--- config.mk ---
export PLATFORM = ihp-sg13g2
export DESIGN_NAME = busca_instrucao_flat
export DESIGN_NICKNAME = d
export VERILOG_FILES = /design/src/rtl/busca_instrucao_pkg.sv /design/src/rtl/busca_instrucao_if.sv /design/src/rtl/busca_instrucao_contador_programa.sv /design/src/rtl/busca_instrucao.sv /design/src/flat_wrapper.sv
export SDC_FILE = /design/constraint.sdc
export NUM_CORES = 1
export LEC_CHECK = 0
export ABC_AREA = 1
export BUFFER_PORTS_ARGS = -buffer_cell sg13g2_buf_2
export CORE_AREA = 18 18 113 116
export CTS_CLUSTER_DIAMETER = 50
export DETAILED_ROUTE_END_ITERATION = 8
export DIE_AREA = 0 0 131 134
export GPL_TIMING_DRIVEN = 0
export PLACE_DENSITY = 0.61
export SLEW_MARGIN = 25
export SYNTH_ARGS = -nofsm -noshare
export SYNTH_HDL_FRONTEND = slang
export SYNTH_HIERARCHICAL = 1
export SYNTH_SLANG_ARGS = --single-unit
--- constraint.sdc ---
create_clock -name Clock -period 1.4 [get_ports Clock]
set_input_delay 0.07 -clock Clock [delete_from_list [all_inputs] [get_ports Clock]]
set_output_delay 0.07 -clock Clock [all_outputs]
set_load 0.02 [all_outputs]
--- src/rtl/busca_instrucao_pkg.sv ---
// Shared definitions for the instruction sequencer: opcodes, FSM states and
// the instruction word layout handed to unidade_controle.
package busca_instrucao_pkg;

   localparam int unsigned INSTR_W = 9;
   localparam int unsigned OP_W    = 3;

   localparam logic [OP_W-1:0] OP_MV   = 3'b000;
   localparam logic [OP_W-1:0] OP_MVI  = 3'b001;
   localparam logic [OP_W-1:0] OP_ADD  = 3'b010;
   localparam logic [OP_W-1:0] OP_SUB  = 3'b011;
   localparam logic [OP_W-1:0] OP_MVNZ = 3'b100;
   localparam logic [OP_W-1:0] OP_HALT = 3'b111;

   typedef enum logic [2:0] {
      OCIOSO      = 3'd0,
      BUSCA_I     = 3'd1,
      LE_I        = 3'd2,
      BUSCA_D     = 3'd3,
      LE_D        = 3'd4,
      EMITE       = 3'd5,
      ESPERA_DONE = 3'd6,
      PARADO      = 3'd7
   } estado_t;

   // Instruction word: opcode followed by the two register fields
   typedef struct packed {
      logic [OP_W-1:0] op;
      logic [2:0]      rx;
      logic [2:0]      ry;
   } instrucao_t;

endpackage

--- src/rtl/busca_instrucao_if.sv ---
// Bus between the sequencer, its program memory and unidade_controle.
// master = sequencer side, slave = memory / datapath / host side.
interface busca_instrucao_if #(
   parameter int unsigned ADDR_W = 5,
   parameter int unsigned DATA_W = 16
);
   import busca_instrucao_pkg::*;

   logic                Start;
   logic [ADDR_W-1:0]   MemAddr;
   logic [DATA_W-1:0]   MemData;
   logic [INSTR_W-1:0]  Instrucao;
   logic [DATA_W-1:0]   DIN;
   logic                Run;
   logic                Done;
   logic [ADDR_W-1:0]   PC;
   logic                Busy;
   logic                Halted;
   logic                Erro;

   modport master (
      input  Start, MemData, Done,
      output MemAddr, Instrucao, DIN, Run, PC, Busy, Halted, Erro
   );

   modport slave (
      output Start, MemData, Done,
      input  MemAddr, Instrucao, DIN, Run, PC, Busy, Halted, Erro
   );

endinterface

--- src/rtl/busca_instrucao_contador_programa.sv ---
// Program counter: synchronous clear, +1 / +2 step, wraps modulo 2**ADDR_W.
module contador_programa #(
   parameter int unsigned ADDR_W = 5
) (
   input  logic              clk,
   input  logic              rst,
   input  logic              clr,
   input  logic              inc1,
   input  logic              inc2,
   output logic [ADDR_W-1:0] pc
);

   // Clear has priority; +2 skips over an mvi immediate word
   always_ff @(posedge clk or posedge rst) begin
      if (rst)       pc <= '0;
      else if (clr)  pc <= '0;
      else if (inc2) pc <= pc + ADDR_W'(2);
      else if (inc1) pc <= pc + ADDR_W'(1);
   end

endmodule

--- src/rtl/busca_instrucao.sv ---
// Instruction sequencer in front of unidade_controle: fetches instructions
// (plus the mvi immediate), pulses Run, waits for Done and advances the PC.
// Stops on halt or when Done does not arrive within DONE_TIMEOUT cycles.
module busca_instrucao
   import busca_instrucao_pkg::*;
#(
   parameter int unsigned ADDR_W       = 5,
   parameter int unsigned DATA_W       = 16,
   parameter int unsigned DONE_TIMEOUT = 15
) (
   input  logic               Clock,
   input  logic               Resetn,
   busca_instrucao_if.master  bus
);

   localparam int unsigned CNT_W = $clog2(DONE_TIMEOUT + 1);

   estado_t           estado, estado_n;
   instrucao_t        instr_q, instr_n;
   logic [DATA_W-1:0] din_q, din_n;
   logic              erro_q, erro_n;
   logic [CNT_W-1:0]  cnt_q, cnt_n;
   logic              pc_clr, pc_inc1, pc_inc2;
   logic [ADDR_W-1:0] pc;

   contador_programa #(.ADDR_W(ADDR_W)) u_pc (
      .clk  (Clock),
      .rst  (Resetn),
      .clr  (pc_clr),
      .inc1 (pc_inc1),
      .inc2 (pc_inc2),
      .pc   (pc)
   );

   // State and held datapath-facing registers
   always_ff @(posedge Clock or posedge Resetn) begin
      if (Resetn) begin
         estado  <= OCIOSO;
         instr_q <= '0;
         din_q   <= '0;
         erro_q  <= 1'b0;
         cnt_q   <= '0;
      end else begin
         estado  <= estado_n;
         instr_q <= instr_n;
         din_q   <= din_n;
         erro_q  <= erro_n;
         cnt_q   <= cnt_n;
      end
   end

   // Next-state, register updates and PC control
   always_comb begin
      estado_n = estado;
      instr_n  = instr_q;
      din_n    = din_q;
      erro_n   = erro_q;
      cnt_n    = cnt_q;
      pc_clr   = 1'b0;
      pc_inc1  = 1'b0;
      pc_inc2  = 1'b0;
      case (estado)
         OCIOSO: begin
            if (bus.Start) begin
               estado_n = BUSCA_I;
               pc_clr   = 1'b1;
            end
         end
         BUSCA_I: estado_n = LE_I;
         LE_I: begin
            instr_n = instrucao_t'(bus.MemData[INSTR_W-1:0]);
            if (instr_n.op == OP_HALT) begin
               estado_n = PARADO;
            end else if (instr_n.op == OP_MVI) begin
               estado_n = BUSCA_D;
            end else begin
               din_n    = '0;
               estado_n = EMITE;
            end
         end
         BUSCA_D: estado_n = LE_D;
         LE_D: begin
            din_n    = bus.MemData;
            estado_n = EMITE;
         end
         EMITE: begin
            cnt_n    = '0;
            estado_n = ESPERA_DONE;
         end
         ESPERA_DONE: begin
            // Done is checked first so it wins over a coincident expiry
            if (bus.Done) begin
               estado_n = BUSCA_I;
               if (instr_q.op == OP_MVI) pc_inc2 = 1'b1;
               else                      pc_inc1 = 1'b1;
            end else if (cnt_q == CNT_W'(DONE_TIMEOUT - 1)) begin
               erro_n   = 1'b1;
               estado_n = PARADO;
            end else begin
               cnt_n = cnt_q + CNT_W'(1);
            end
         end
         PARADO: begin
            if (bus.Start) begin
               estado_n = BUSCA_I;
               pc_clr   = 1'b1;
               erro_n   = 1'b0;
            end
         end
         default: estado_n = OCIOSO;
      endcase
   end

   // Memory address follows the state: immediate word sits right after the mvi
   assign bus.MemAddr   = (estado == BUSCA_D) ? pc + ADDR_W'(1) : pc;
   assign bus.Instrucao = instr_q;
   assign bus.DIN       = din_q;
   assign bus.Run       = (estado == EMITE);
   assign bus.PC        = pc;
   assign bus.Busy      = (estado != OCIOSO) && (estado != PARADO);
   assign bus.Halted    = (estado == PARADO);
   assign bus.Erro      = erro_q;

endmodule

--- src/flat_wrapper.sv ---
// flat-port wrapper written by rule: the top's interface ports become plain ports
module busca_instrucao_flat import busca_instrucao_pkg::*;
#(
   parameter int unsigned ADDR_W       = 5,
   parameter int unsigned DATA_W       = 16,
   parameter int unsigned DONE_TIMEOUT = 15
)
  (Clock, Resetn, bus_Start, bus_MemData, bus_Done, bus_MemAddr, bus_Instrucao, bus_DIN, bus_Run, bus_PC, bus_Busy, bus_Halted, bus_Erro);
  busca_instrucao_if #(.ADDR_W(ADDR_W), .DATA_W(DATA_W)) bus_i ();
  input  logic Clock;
  input  logic Resetn;
  input wire logic [$bits(bus_i.Start)-1:0] bus_Start;
  input wire logic [$bits(bus_i.MemData)-1:0] bus_MemData;
  input wire logic [$bits(bus_i.Done)-1:0] bus_Done;
  output wire logic [$bits(bus_i.MemAddr)-1:0] bus_MemAddr;
  output wire logic [$bits(bus_i.Instrucao)-1:0] bus_Instrucao;
  output wire logic [$bits(bus_i.DIN)-1:0] bus_DIN;
  output wire logic [$bits(bus_i.Run)-1:0] bus_Run;
  output wire logic [$bits(bus_i.PC)-1:0] bus_PC;
  output wire logic [$bits(bus_i.Busy)-1:0] bus_Busy;
  output wire logic [$bits(bus_i.Halted)-1:0] bus_Halted;
  output wire logic [$bits(bus_i.Erro)-1:0] bus_Erro;
  assign bus_i.Start = bus_Start;
  assign bus_i.MemData = bus_MemData;
  assign bus_i.Done = bus_Done;
  assign bus_MemAddr = bus_i.MemAddr;
  assign bus_Instrucao = bus_i.Instrucao;
  assign bus_DIN = bus_i.DIN;
  assign bus_Run = bus_i.Run;
  assign bus_PC = bus_i.PC;
  assign bus_Busy = bus_i.Busy;
  assign bus_Halted = bus_i.Halted;
  assign bus_Erro = bus_i.Erro;
  busca_instrucao #(.ADDR_W(ADDR_W), .DATA_W(DATA_W), .DONE_TIMEOUT(DONE_TIMEOUT)) u_core (.Clock(Clock), .Resetn(Resetn), .bus(bus_i));
endmodule
==> results of run 1 <==
[synthesized netlist by cell type]
master | n | area [um2]
sg13g2_nand2_1 | 41 | 298
sg13g2_dfrbpq_1 | 38 | 1860
sg13g2_inv_1 | 38 | 207
sg13g2_nor2_1 | 26 | 189
sg13g2_nand3_1 | 24 | 218
sg13g2_o21ai_1 | 20 | 181
sg13g2_a21oi_1 | 18 | 163
sg13g2_buf_2 | 4 | 36.3
sg13g2_nor2b_1 | 4 | 36.3
sg13g2_nor3_1 | 4 | 36.3
sg13g2_buf_1 | 3 | 21.8
sg13g2_nand2_2 | 3 | 32.7
sg13g2_nor2b_2 | 3 | 38.1
sg13g2_nor3_2 | 2 | 32.7
sg13g2_and3_1 | 1 | 12.7
sg13g2_buf_16 | 1 | 45.4
sg13g2_inv_2 | 1 | 7.26
sg13g2_inv_8 | 1 | 18.1
sg13g2_nand2b_1 | 1 | 9.07
sg13g2_nand2b_2 | 1 | 14.5
sg13g2_nand3b_1 | 1 | 12.7
sg13g2_nand4_1 | 1 | 10.9
sg13g2_nor2_2 | 1 | 10.9
sg13g2_xnor2_1 | 1 | 14.5
sg13g2_xor2_1 | 1 | 14.5
[routing by layer]
| layer | routed length [um] | GRT usage | vias to the layer above |
|---|---|---|---|
| Metal1 | - | - | 956 |
| Metal2 | 3800 | 0.150 | 759 |
| Metal3 | 3370 | 0.0967 | 20 |
| Metal4 | 68 | 0 | 0 |
| Metal5 | 0 | 0 | - |
[sequential cells by signal (all words and copies together) (netlist names)]
signal,cells
u_core/bus.DIN,16
u_core/bus.Erro,1
u_core/bus.Instrucao,9
u_core/cnt_q,4
u_core/estado,3
u_core/u_pc/pc,5
[worst paths after layout]
check	endpoint	slack (ns)	depth (start not counted)
setup / recovery	bus_MemAddr[4]	0.12	9
setup reg to reg	u_core/bus.Instrucao[6]	0.14	8
hold reg to reg	u_core/bus.Erro	0.29	2
max in group asynchronous	u_core/bus.DIN[15]	0.61	5
hold / removal	u_core/bus.DIN[12]	0.02	3
min in group asynchronous	u_core/u_pc/pc[4]	0.15	2
[area by class of cell]
class	count	area (um2)
buffer	8	103
clock buffer	9	131
clock inverter	2	10.9
fill	557	4600
inverter	40	234
multi-input combinational	153	1340
sequential	38	1860
timing repair buffer	74	660
[power by group through the flow]
stage | registers, mW | logic, mW | clock network, mW
global route | 2.26 | 1.64 | 0.541
global placement | 2.23 | 1.41 | 0
detailed placement | 2.23 | 1.47 | 0
CTS | 2.22 | 1.48 | 0.501
floorplan | 2.39 | 0.739 | 0
finish | 2.21 | 1.47 | 0.487
[timing repair]
| action | 4_1_cts | 5_1_grt |
|---|---|---|
| endpoints found under the setup margin | 1 | 13 |
| setup buffers | 1 | 2 |
| endpoints found under the hold margin | 1 | 0 |
| pin swaps | 1 | 1 |
| hold buffers | 1 | 0 |
| resized for setup | 0 | 6 |
[cells by family (layout without fill, tap and decap cells)]
kind of cell / count (synthesis) / after routing
flops: 38 / 38
simple gates: 113 / 113
xor+xnor: 2 / 2
buf+inv: 48 / 133
compound gates: 38 / 38
[placed cells by master (no fill, tap or decap), types with 10 or more instances in the layout]
cell	instances
sg13g2_nand2_1	40
sg13g2_o21ai_1	20
sg13g2_nor2_1	24
sg13g2_dfrbpq_1	38
sg13g2_nand3_1	24
sg13g2_buf_1	16
sg13g2_buf_4	10
sg13g2_buf_2	63
sg13g2_inv_1	39
sg13g2_a21oi_1	18
[worst max-delay path, stage by stage, from the launching register on]
cell	delay, ns
sg13g2_dfrbpq_1	0.20
sg13g2_buf_16	0.09
sg13g2_inv_8	0.02
sg13g2_nand3_1	0.08
sg13g2_buf_4	0.11
sg13g2_nor3_2	0.15
sg13g2_nand3_1	0.13
sg13g2_nand2_1	0.05
sg13g2_nand2_1	0.05
sg13g2_buf_2	0.10
[per-stage QoR]
step | setup slack (ns) | setup TNS, ns
final | 0.118 | 0
after global routing | -0.0118 | -0.0150
after CTS | 0.0490 | 0
after detailed placement | -0.0177 | -0.0177
after global placement | -0.00574 | -0.00574
after floorplan | 0.149 | 0
==> run summary, run 1 <==
The congestion estimate from routability-driven global placement came to 0.515. The sum of overflow across all layers after global routing came out at 0. The global-route wire length before repair came out at 11.4 mm.

For this block, the initial DRC count from the detailed router was 53. The cell sitting at the root of the clock tree is a sg13g2_buf_4. The power density over the cells is 962 nW/um2. The number of antenna repair diodes is 0.

The routed design has 7.23 mm of wire. The area added between synthesis and finish came out at 23.2%. The detail route stage leaves a number of antenna-violating nets equal to 0.

Data arrives at the worst endpoint at 1.21 ns. The clock-pin slew on the worst setup and hold paths came out at 0.04 ns. By area, the combinational part of the netlist is dominated by simple AND/OR/NAND/NOR gates. The number of global-route vias before repair is 1,906. The number of nets in the synthesized netlist came out at 259. The launch instance of the worst register-to-register path is u_core/estado[1]. The type of the worst min-delay path is input pin to register. The mean post-synth cell area is 14.7 um2. In the final layout, the share of cells above drive strength 1 is 0.281. The number of antenna violations at the first check in global routing is 0. The launching element type of the critical path is a register. After legalization and detailed placement, the total HPWL measured 5.75 mm.

The worst slew margin relative to its limit is 0.902. The initial utilization of the core area, before any placement, comes to 0.394. Of the available clock period, the critical path in the final layout requires 0.915.

The worst-case IR drop observed on VDD is 8.23 mV. The final max-slew violation count is 0. The worst-case hold slack came out at 0.0151 ns.

The number of buffers created by CTS came out at 9. The sum of internal, switching and leakage power is 4.18 mW. The die is 134 um tall. The final-report hold violation count came out at 0. The synthesized instance count is 239. For this run, the register share of the synthesized area comes to 0.529. After detailed routing, the number of vias per cell comes to 5.35. The clock arrives with 0.00600 ns of skew. The final cell utilization of the core is 0.486. Cell internal power was estimated by the tool at 2.87 mW. The number of detailed-route iterations in the first pass came out at 4. The number of max-fanout violations in the final report came out at 0. The cell area after placement is 4140 um2.

The portion of synthesized area spent on multiplexers is 0. The simple-gate area share of the yosys netlist came out at 0.270. The final cell area excluding filler cells is 4340 um2. The peak fanout along the critical path came out at 8.

The number of ports placed on the die boundary is 59. The run finished with clean final reports. The number of cells in the finished layout apart from fillers came out at 324. The proportion of power drawn by the clock network came out at 0.117. The final routed DRC violation total came out at 0. The number of cells after detailed placement is 309. The required time of the critical path is 1.33 ns. Tracing the worst setup path back leads to its startpoint at u_core/estado[2]. Setup violations remaining at the end of the flow were counted as 0. The post-synthesis share of cell area spent on xor and xnor gates is 0.00824. The floorplan die area is 17,600 um2.

TritonCTS built the clock tree. The switching portion of total power came out at 0.312. The number of buffers on the longest clock path came out at 2. The switching power summed over all nets is 1.30 mW. The number of tap instances came out at 0. For the pin with the worst max-slew slack, the measured transition is 0.246 ns. The capturing element type of the critical path is an output port. The row count came out at 25. The post-synthesis compound-gate area fraction is 0.0979. The leakage power came out at 305 nW. The share of total power dissipated in sequential elements is 0.530.

The distinct cell type count after synthesis came out at 25. The via total after detailed routing came out at 1,735. The average wire length per cell after detail routing is 22.3 um. The part of the total power dissipated in combinational logic came out at 0.353. The synthesized netlist occupies a cell area of 3520 um2.

Buffers placed on the I/O ports in this run total 58. The launch point of the worst hold path is bus_MemData[12]. The critical path is of the register to output port type. The flop and latch count out of synthesis is 38.

The floorplan step set the die width to 131 um. The maximum achievable frequency is 780 MHz. The yosys synthesis warning count came out at 5.

CTS saw 38 sinks. For the worst-skew pair, the clock arrives at the later sink with an insertion delay of 0.23 ns. The core region is 8940 um2. The CTS H-tree depth came out at 3.

The final layout net count is 344. The overall global routing resource usage came out at 0.0598. The max capacitance violation total is 0. The pin count of the biggest net entering global routing came out at 9. The smallest clock period supported by the final layout is computed as 1.28 ns.
Power figures use the tool's default switching activity.
==> run 2: changes to the inputs <==
==> constraint.sdc (replaced) <==
create_clock -name Clock -period 1.4 [get_ports Clock]
set_input_delay 0.28 -clock Clock [delete_from_list [all_inputs] [get_ports Clock]]
set_output_delay 0.28 -clock Clock [all_outputs]
set_load 0.02 [all_outputs]
==> run 2 against run 1 <==
Compared with the run above: core utilization fell by 0.12 points; non-clock buffer count rose by 4; worst setup slack got worse by 0.055 ns; critical path type unchanged; clock-buffer cell count did not move; sequential share of layout area rose by 0.23 points; maximum frequency fell by 4.1%; critical endpoint unchanged; total power fell by 0.66%; sequential power barely moved; sequential cell count did not move; global-route usage barely moved; die area did not move.
==> run summary, run 2 (synthesized netlist as in run 1, its figures left out) <==
The number of buffers on the longest clock path is 2 (unchanged). Setup repair after global routing could not meet its margin everywhere. The count of clock tree sinks is 38 (unchanged). The routability congestion estimate from global placement came to 0.515 (unchanged). The final-report hold violation count came out at 0 (unchanged).

The global-route wire length before repair is 11.5 mm (+0.63%). The floorplan die area came out at 17,600 um2 (unchanged). The via total after detailed routing came out at 1,760 (+1.4%). The latest clock arrival within the worst-skew pair came out at 0.23 ns (about the same). The final setup violation count is 0 (unchanged). The final layout net count is 348 (+1.2%). The arrival time of data at the critical path endpoint came out at 1.06 ns (-0.15 ns).

The count of buffers from port buffering came to 58 (unchanged). The average wire length per cell after detail routing came to 22.3 um (-0.18%). STA classifies the critical path endpoint as an output port. The standard cell core area is 8940 um2 (unchanged).

TritonCTS built the clock tree. The number of tap instances came to 0 (unchanged). The transition time of the tightest slew-check pin came out at 0.246 ns (+0.0000145 ns).

The post-detailed-placement half-perimeter wirelength is 5.75 mm (unchanged). The worst slew margin relative to its limit is 0.902 (about the same). The overall die height is 134 um (unchanged). The number of buffers created by CTS is 9 (unchanged). The CTS H-tree depth came out at 3 (unchanged). The worst voltage drop across the vdd grid is 8.24 mV (+0.21%). Relative to the synthesized area, the layout overhead comes to 22.9%. The number of antenna violations at the first check in global routing came to 0 (unchanged). The flow ran to the end, and the final reports show no timing, DRC or antenna violations. The setup slack of the worst register-to-register path was 0.13 ns (about the same).

The cell area after placement is 4140 um2 (unchanged). The via count normalized by instance count was 5.37 (+0.20%). The number of ports placed on the die boundary is 59 (unchanged).

The share of cells above drive strength 1 is 0.290 (+0.00877). The cell sitting at the root of the clock tree is a sg13g2_buf_4. The number of flip-flops in the largest register is 16 (unchanged).

The overall global routing resource usage is 0.0602 (+0.000407). The worst setup path is of the register to output port kind. The max capacitance violation total is 0 (unchanged).

The leakage power came to 304 nW (-0.16%). The number of cells after detailed placement is 309 (unchanged). The number of antenna repair diodes is 0 (unchanged). The initial core utilization is 0.394 (unchanged).

The clock skew came out at 0.00624 ns (+0.000242 ns). The type of the worst min-delay path is input pin to register. The maximum achievable frequency is 748 MHz (-4.1%). The sum of overflow across all layers after global routing is 0 (unchanged). The peak fanout along the critical path came out at 7 (-1).

The number of max-fanout violations in the final report is 0 (unchanged). The clock-pin slew on the worst setup and hold paths is 0.04 ns (about the same). The final wirelength came to 7.31 mm (+1.1%).

The die span in x is 131 um (unchanged). The final routed DRC violation total is 0 (unchanged). The final cell area excluding filler cells came to 4330 um2 (-0.25%). The number of global-route vias before repair came out at 1,919 (+0.68%). The count of nets left with antenna violations after detail routing is 0 (unchanged). The pin count of the biggest net entering global routing is 9 (unchanged). The number of design-rule violations left by the first detailed-router iteration came out at 60 (+13%). The library cell used most frequently in the layout, excluding fill and tap cells, is sg13g2_buf_2. The number of cells on the worst hold path came to 2 (-1). The number of detailed-route iterations in the first pass is 4 (unchanged). The final period demand of the worst path is 1.34 ns (+0.0554 ns).

The required time of the critical path is 1.12 ns (-0.21 ns). The logic depth of the worst register-to-register path came out at 12 (+4). The power density over the cells came out at 958 nW/um2 (-0.41%). The number of hold-repair buffers added at the cts stage came out at 0 (-1). The row count is 25 (unchanged). Leaving out fill and tap cells, the most frequent cells in the layout are sg13g2_buf_2, sg13g2_inv_1, sg13g2_nand2_1. The number of cells in the finished layout apart from fillers is 328 (+1.2%).

The period utilization came out at 0.955 (+0.0396). The final max-slew violation count came out at 0 (unchanged). STA classifies the critical path startpoint as a register.
-- run 2: cell count changes in the layout (fill, tap and decap cells not counted), sizes merged --
cell	previous run	this run
dlygate4sd3	1	0
buf	90	95
-- run 2: path summary, 6_finish.rpt --
check,start,to
setup / recovery,u_core/estado[1],bus_MemAddr[4]
hold / removal,bus_Start,u_core/bus.Erro
setup reg to reg,u_core/estado[2],u_core/u_pc/pc[4]
hold reg to reg,u_core/bus.Erro,u_core/bus.Erro
max in group asynchronous,Resetn,u_core/bus.DIN[15]
min in group asynchronous,Resetn,u_core/u_pc/pc[4]
-- run 2: metrics by stage --
step | setup TNS (ns) | worst slack [ns] | total power [mW] | util | hold slack (ns)
floorplan | 0 | 0.149 | 3.12 | - | 0.291
global placement | -0.837 | -0.0310 | 3.64 | 0.453 | 0.278
detailed placement | -0.0177 | -0.0177 | 3.70 | 0.463 | 0.280
CTS | 0 | 0.0169 | 4.16 | 0.479 | 0.177
global route | -0.152 | -0.0629 | 4.41 | 0.484 | 0.177
finish | 0 | 0.0629 | 4.15 | 0.484 | 0.185
-- run 2: routing by layer --
| metal | vias to the layer above | wire [um] | share of wire | GRT usage |
|---|---|---|---|---|
| Metal1 | 964 | - | - | - |
| Metal3 | 27 | 3400 | 0.47 | 0.0973 |
| Metal4 | 0 | 94 | 0.013 | 0 |
| Metal5 | - | 0 | 0 | 0 |
| Metal2 | 769 | 3810 | 0.52 | 0.151 |
-- run 2: worst max-delay path, stage by stage (launching register included) --
cell and delay [ns]:
sg13g2_dfrbpq_2 0.22, sg13g2_nand3_1 0.14, sg13g2_nor3_2 0.13, sg13g2_buf_2 0.12, sg13g2_nand4_1 0.08, sg13g2_nand2_1 0.05, sg13g2_buf_2 0.10
-- run 2: repair_timing --
action	in CTS	in global routing
cloned	0	0
resized for setup	5	6
setup buffers	5	4
pin swaps	4	2
setup endpoints to repair	4	10
-- run 2: power breakdown --
group          switching, mW  internal [mW]  total, mW
sequential             0.183           2.04       2.22
combinational          0.874          0.563       1.44
clock                  0.247          0.240      0.487
total                   1.30           2.84       4.15
-- run 2: final cells by class --
type | count | area (um2)
buffer | 7 | 58.1
clock buffer | 9 | 131
clock inverter | 2 | 10.9
multi-input combinational | 153 | 1340
sequential | 38 | 1870
timing repair buffer | 79 | 686
inverter | 40 | 232
fill | 561 | 4610
==> run 3: changes to the inputs <==
- CORE_AREA: 18 18 113 116 -> 18 18 101 104
- DIE_AREA: 0 0 131 134 -> 0 0 119 122
- PLACE_DENSITY: 0.61 -> 0.78
==> run 3 against run 2 <==
Compared with the run above: clock power barely moved; first-iteration DRC count rose by 37%; routed wire length fell by 3.7%; clock skew fell by 0.0034 ns; maximum frequency fell by 1.9%; die area fell by 17%; register-to-register slack got worse by 0.03 ns; via count did not move; largest cell class unchanged; highest routed layer is now Metal5.
==> run summary, run 3 (synthesized netlist as in run 1, its figures left out) <==
The max capacitance violation total was 0 (unchanged). The power density over the cells is 960 nW/um2 (+0.23%). The overall die height came out at 122 um (-9.0%). The count of nets left with antenna violations after detail routing came out at 0 (unchanged). The cell area after placement is 4130 um2 (-0.18%). The flow ran to the end, and the final reports show no timing, DRC or antenna violations. The switching portion of total power is 0.314 (about the same). The number of design-rule violations left by the first detailed-router iteration is 82 (+37%). The share of cells above drive strength 1 came out at 0.289 (-0.000880).

The sum of overflow across all layers after global routing came out at 0 (unchanged). The number of buffers created by CTS is 9 (unchanged). The proportion of power drawn by the clock network was 0.117 (about the same). The most common library cell in the layout ignoring fill and taps is sg13g2_buf_2. The number of antenna violations at the first check in global routing came out at 0 (unchanged). The via total after detailed routing is 1,760 (unchanged). The type of the worst min-delay path is input pin to register. The setup TNS came out at 0 ns (unchanged). The final routed DRC violation total is 0 (unchanged).

The final cell area excluding filler cells is 4330 um2 (about the same). The final-report hold violation count came out at 0 (unchanged). The worst voltage drop across the vdd grid was 8.19 mV (-0.61%). The period utilization was 0.974 (+0.0187). The arrival time of data at the critical path endpoint came out at 1.08 ns (+0.02 ns).

The number of max-fanout violations in the final report came to 0 (unchanged). The sequential share of power came out at 0.536 (about the same). The final max-slew violation count is 0 (unchanged). The TritonCTS clock tree is done. The via count normalized by instance count came out at 5.35 (-0.30%). The number of cells in the finished layout apart from fillers came out at 329 (+0.30%). The final worst slack came out at 0.0367 ns (-0.0262 ns). The peak fanout along the critical path is 4 (-3). The leakage power came out at 179 nW (-41%). The required time of the critical path is 1.12 ns (about the same).

The floorplan die area came to 14,500 um2 (-17%). Leaving out fill and tap cells, the most frequent cells in the layout are sg13g2_buf_2, sg13g2_inv_1, sg13g2_nand2_1. The number of buffers on the longest clock path was 2 (unchanged). The number of cells after detailed placement is 308 (-0.32%). The number of global-route vias before repair is 1,820 (-5.2%).

The clock skew is 0.00283 ns (-0.00341 ns). The count of buffers from port buffering was 58 (unchanged). The global-route wire length before repair is 10.9 mm (-5.4%). The part of the total power dissipated in combinational logic was 0.347 (about the same).

The worst slew margin relative to its limit is 0.908 (+0.00644). The final layout net count came out at 349 (+0.29%). The average wire length per cell after detail routing is 21.4 um (-4.0%). The maximum achievable frequency came out at 734 MHz (-1.9%). The number of flip-flops in the largest register came out at 16 (unchanged). By startpoint and endpoint, the worst setup path is classified as register to output port. Setup repair after global routing could not meet its margin everywhere. The fill cell total of the finished layout came out at 379 (-32%). The die span in x is 119 um (-9.2%). The minimum setup slack after placement is -0.0417 ns (-0.0240 ns). The internal power consumption was 2.85 mW (+0.36%).

The post-detailed-placement half-perimeter wirelength came out at 5.53 mm (-3.9%). The latest clock arrival within the worst-skew pair came out at 0.22 ns (about the same). The overall global routing resource usage was 0.0691 (+0.00898).

The standard cell core area is 6870 um2 (-23%). The tree is rooted in a sg13g2_buf_4. The final wirelength is 7.04 mm (-3.7%). The row count is 22 (-12%).

The number of antenna repair diodes is 0 (unchanged). The CTS H-tree depth came out at 3 (unchanged). The initial core utilization came to 0.513 (+0.119).

The switching power summed over all nets came out at 1.31 mW (+0.22%). The final setup violation count was 0 (unchanged). The pin count of the biggest net entering global routing is 9 (unchanged). The count of clock tree sinks is 38 (unchanged). The worst setup path is captured at an output port. The number of detailed-route iterations in the first pass is 4 (unchanged). The transition time of the tightest slew-check pin is 0.230 ns (-0.0162 ns). The clock-pin slew on the worst setup and hold paths came to 0.04 ns (about the same).

The final period demand of the worst path is 1.36 ns (+0.0262 ns). The number of ports placed on the die boundary is 59 (unchanged). The sum of internal, switching and leakage power came to 4.16 mW (+0.32%). The area added between synthesis and finish was 23.0% (about the same).

The launching element type of the critical path is a register. The number of tap instances is 0 (unchanged). The routability congestion estimate from global placement came out at 0.521 (+1.1%).
-- run 3: cell types whose count changed in the layout (fill, tap and decap cells not counted), sizes merged --
cell,previous run,this run
buf,95,96
-- run 3: power by group through the flow --
stage / registers (mW) / logic, mW / clock network [mW]
2_1_floorplan: 2.39 / 0.739 / 0
3_3_place_gp: 2.22 / 1.39 / 0
3_5_place_dp: 2.23 / 1.46 / 0
4_1_cts: 2.22 / 1.50 / 0.494
5_1_grt: 2.27 / 1.60 / 0.542
6_report: 2.23 / 1.45 / 0.486
-- run 3: area by class of cell --
class                           instances  area (um2)  share of cell area
Buffer                                  7        58.1              0.0134
Clock buffer                            9         131              0.0302
Clock inverter                          2        10.9             0.00251
Inverter                               40         232              0.0536
Multi-Input combinational cell        153        1340               0.309
Sequential cell                        38        1870               0.431
Timing Repair Buffer                   80         695               0.160
-- run 3: layer usage --
layer,track usage,vias up,wire length [um]
Metal5,0,-,9
Metal4,0,2,87
Metal3,0.106,21,3100
Metal2,0.181,769,3840
Metal1,-,968,-
-- run 3: metrics by stage --
| stage | util | hold slack [ns] |
|---|---|---|
| final | 0.631 | 0.193 |
| after global placement | 0.590 | 0.273 |
| after floorplan | - | 0.291 |
| after detailed placement | 0.601 | 0.276 |
| after global routing | 0.631 | 0.187 |
| after CTS | 0.632 | 0.185 |
-- run 3: path summary, 6_finish.rpt --
check | start | endpoint | slack [ns] | cells past startpoint
worst max-delay path | u_core/estado[2] | bus_MemAddr[4] | 0.04 | 7
worst min-delay path | bus_Start | u_core/bus.Erro | 0.19 | 2
worst max register to register | u_core/estado[2] | u_core/u_pc/pc[4] | 0.10 | 12
worst min register to register | u_core/bus.Erro | u_core/bus.Erro | 0.29 | 2
max in group asynchronous | Resetn | u_core/bus.DIN[14] | 0.53 | 4
min in group asynchronous | Resetn | u_core/estado[2] | 0.31 | 2
-- run 3: what timing repair did --
action / CTS / global route
endpoints found under the setup margin: 5 / 13
gates resized for setup: 4 / 7
hold buffers: 0 / 0
setup buffers: 8 / 3
pin swaps: 1 / 2
-- run 3: critical path, stage by stage (launching register included) --
cell	delay [ns]
sg13g2_dfrbpq_2	0.22
sg13g2_inv_8	0.03
sg13g2_nand3_1	0.13
sg13g2_nor3_2	0.15
sg13g2_nand3_1	0.13
sg13g2_nand2_1	0.06
sg13g2_nand2_1	0.05
sg13g2_buf_2	0.10
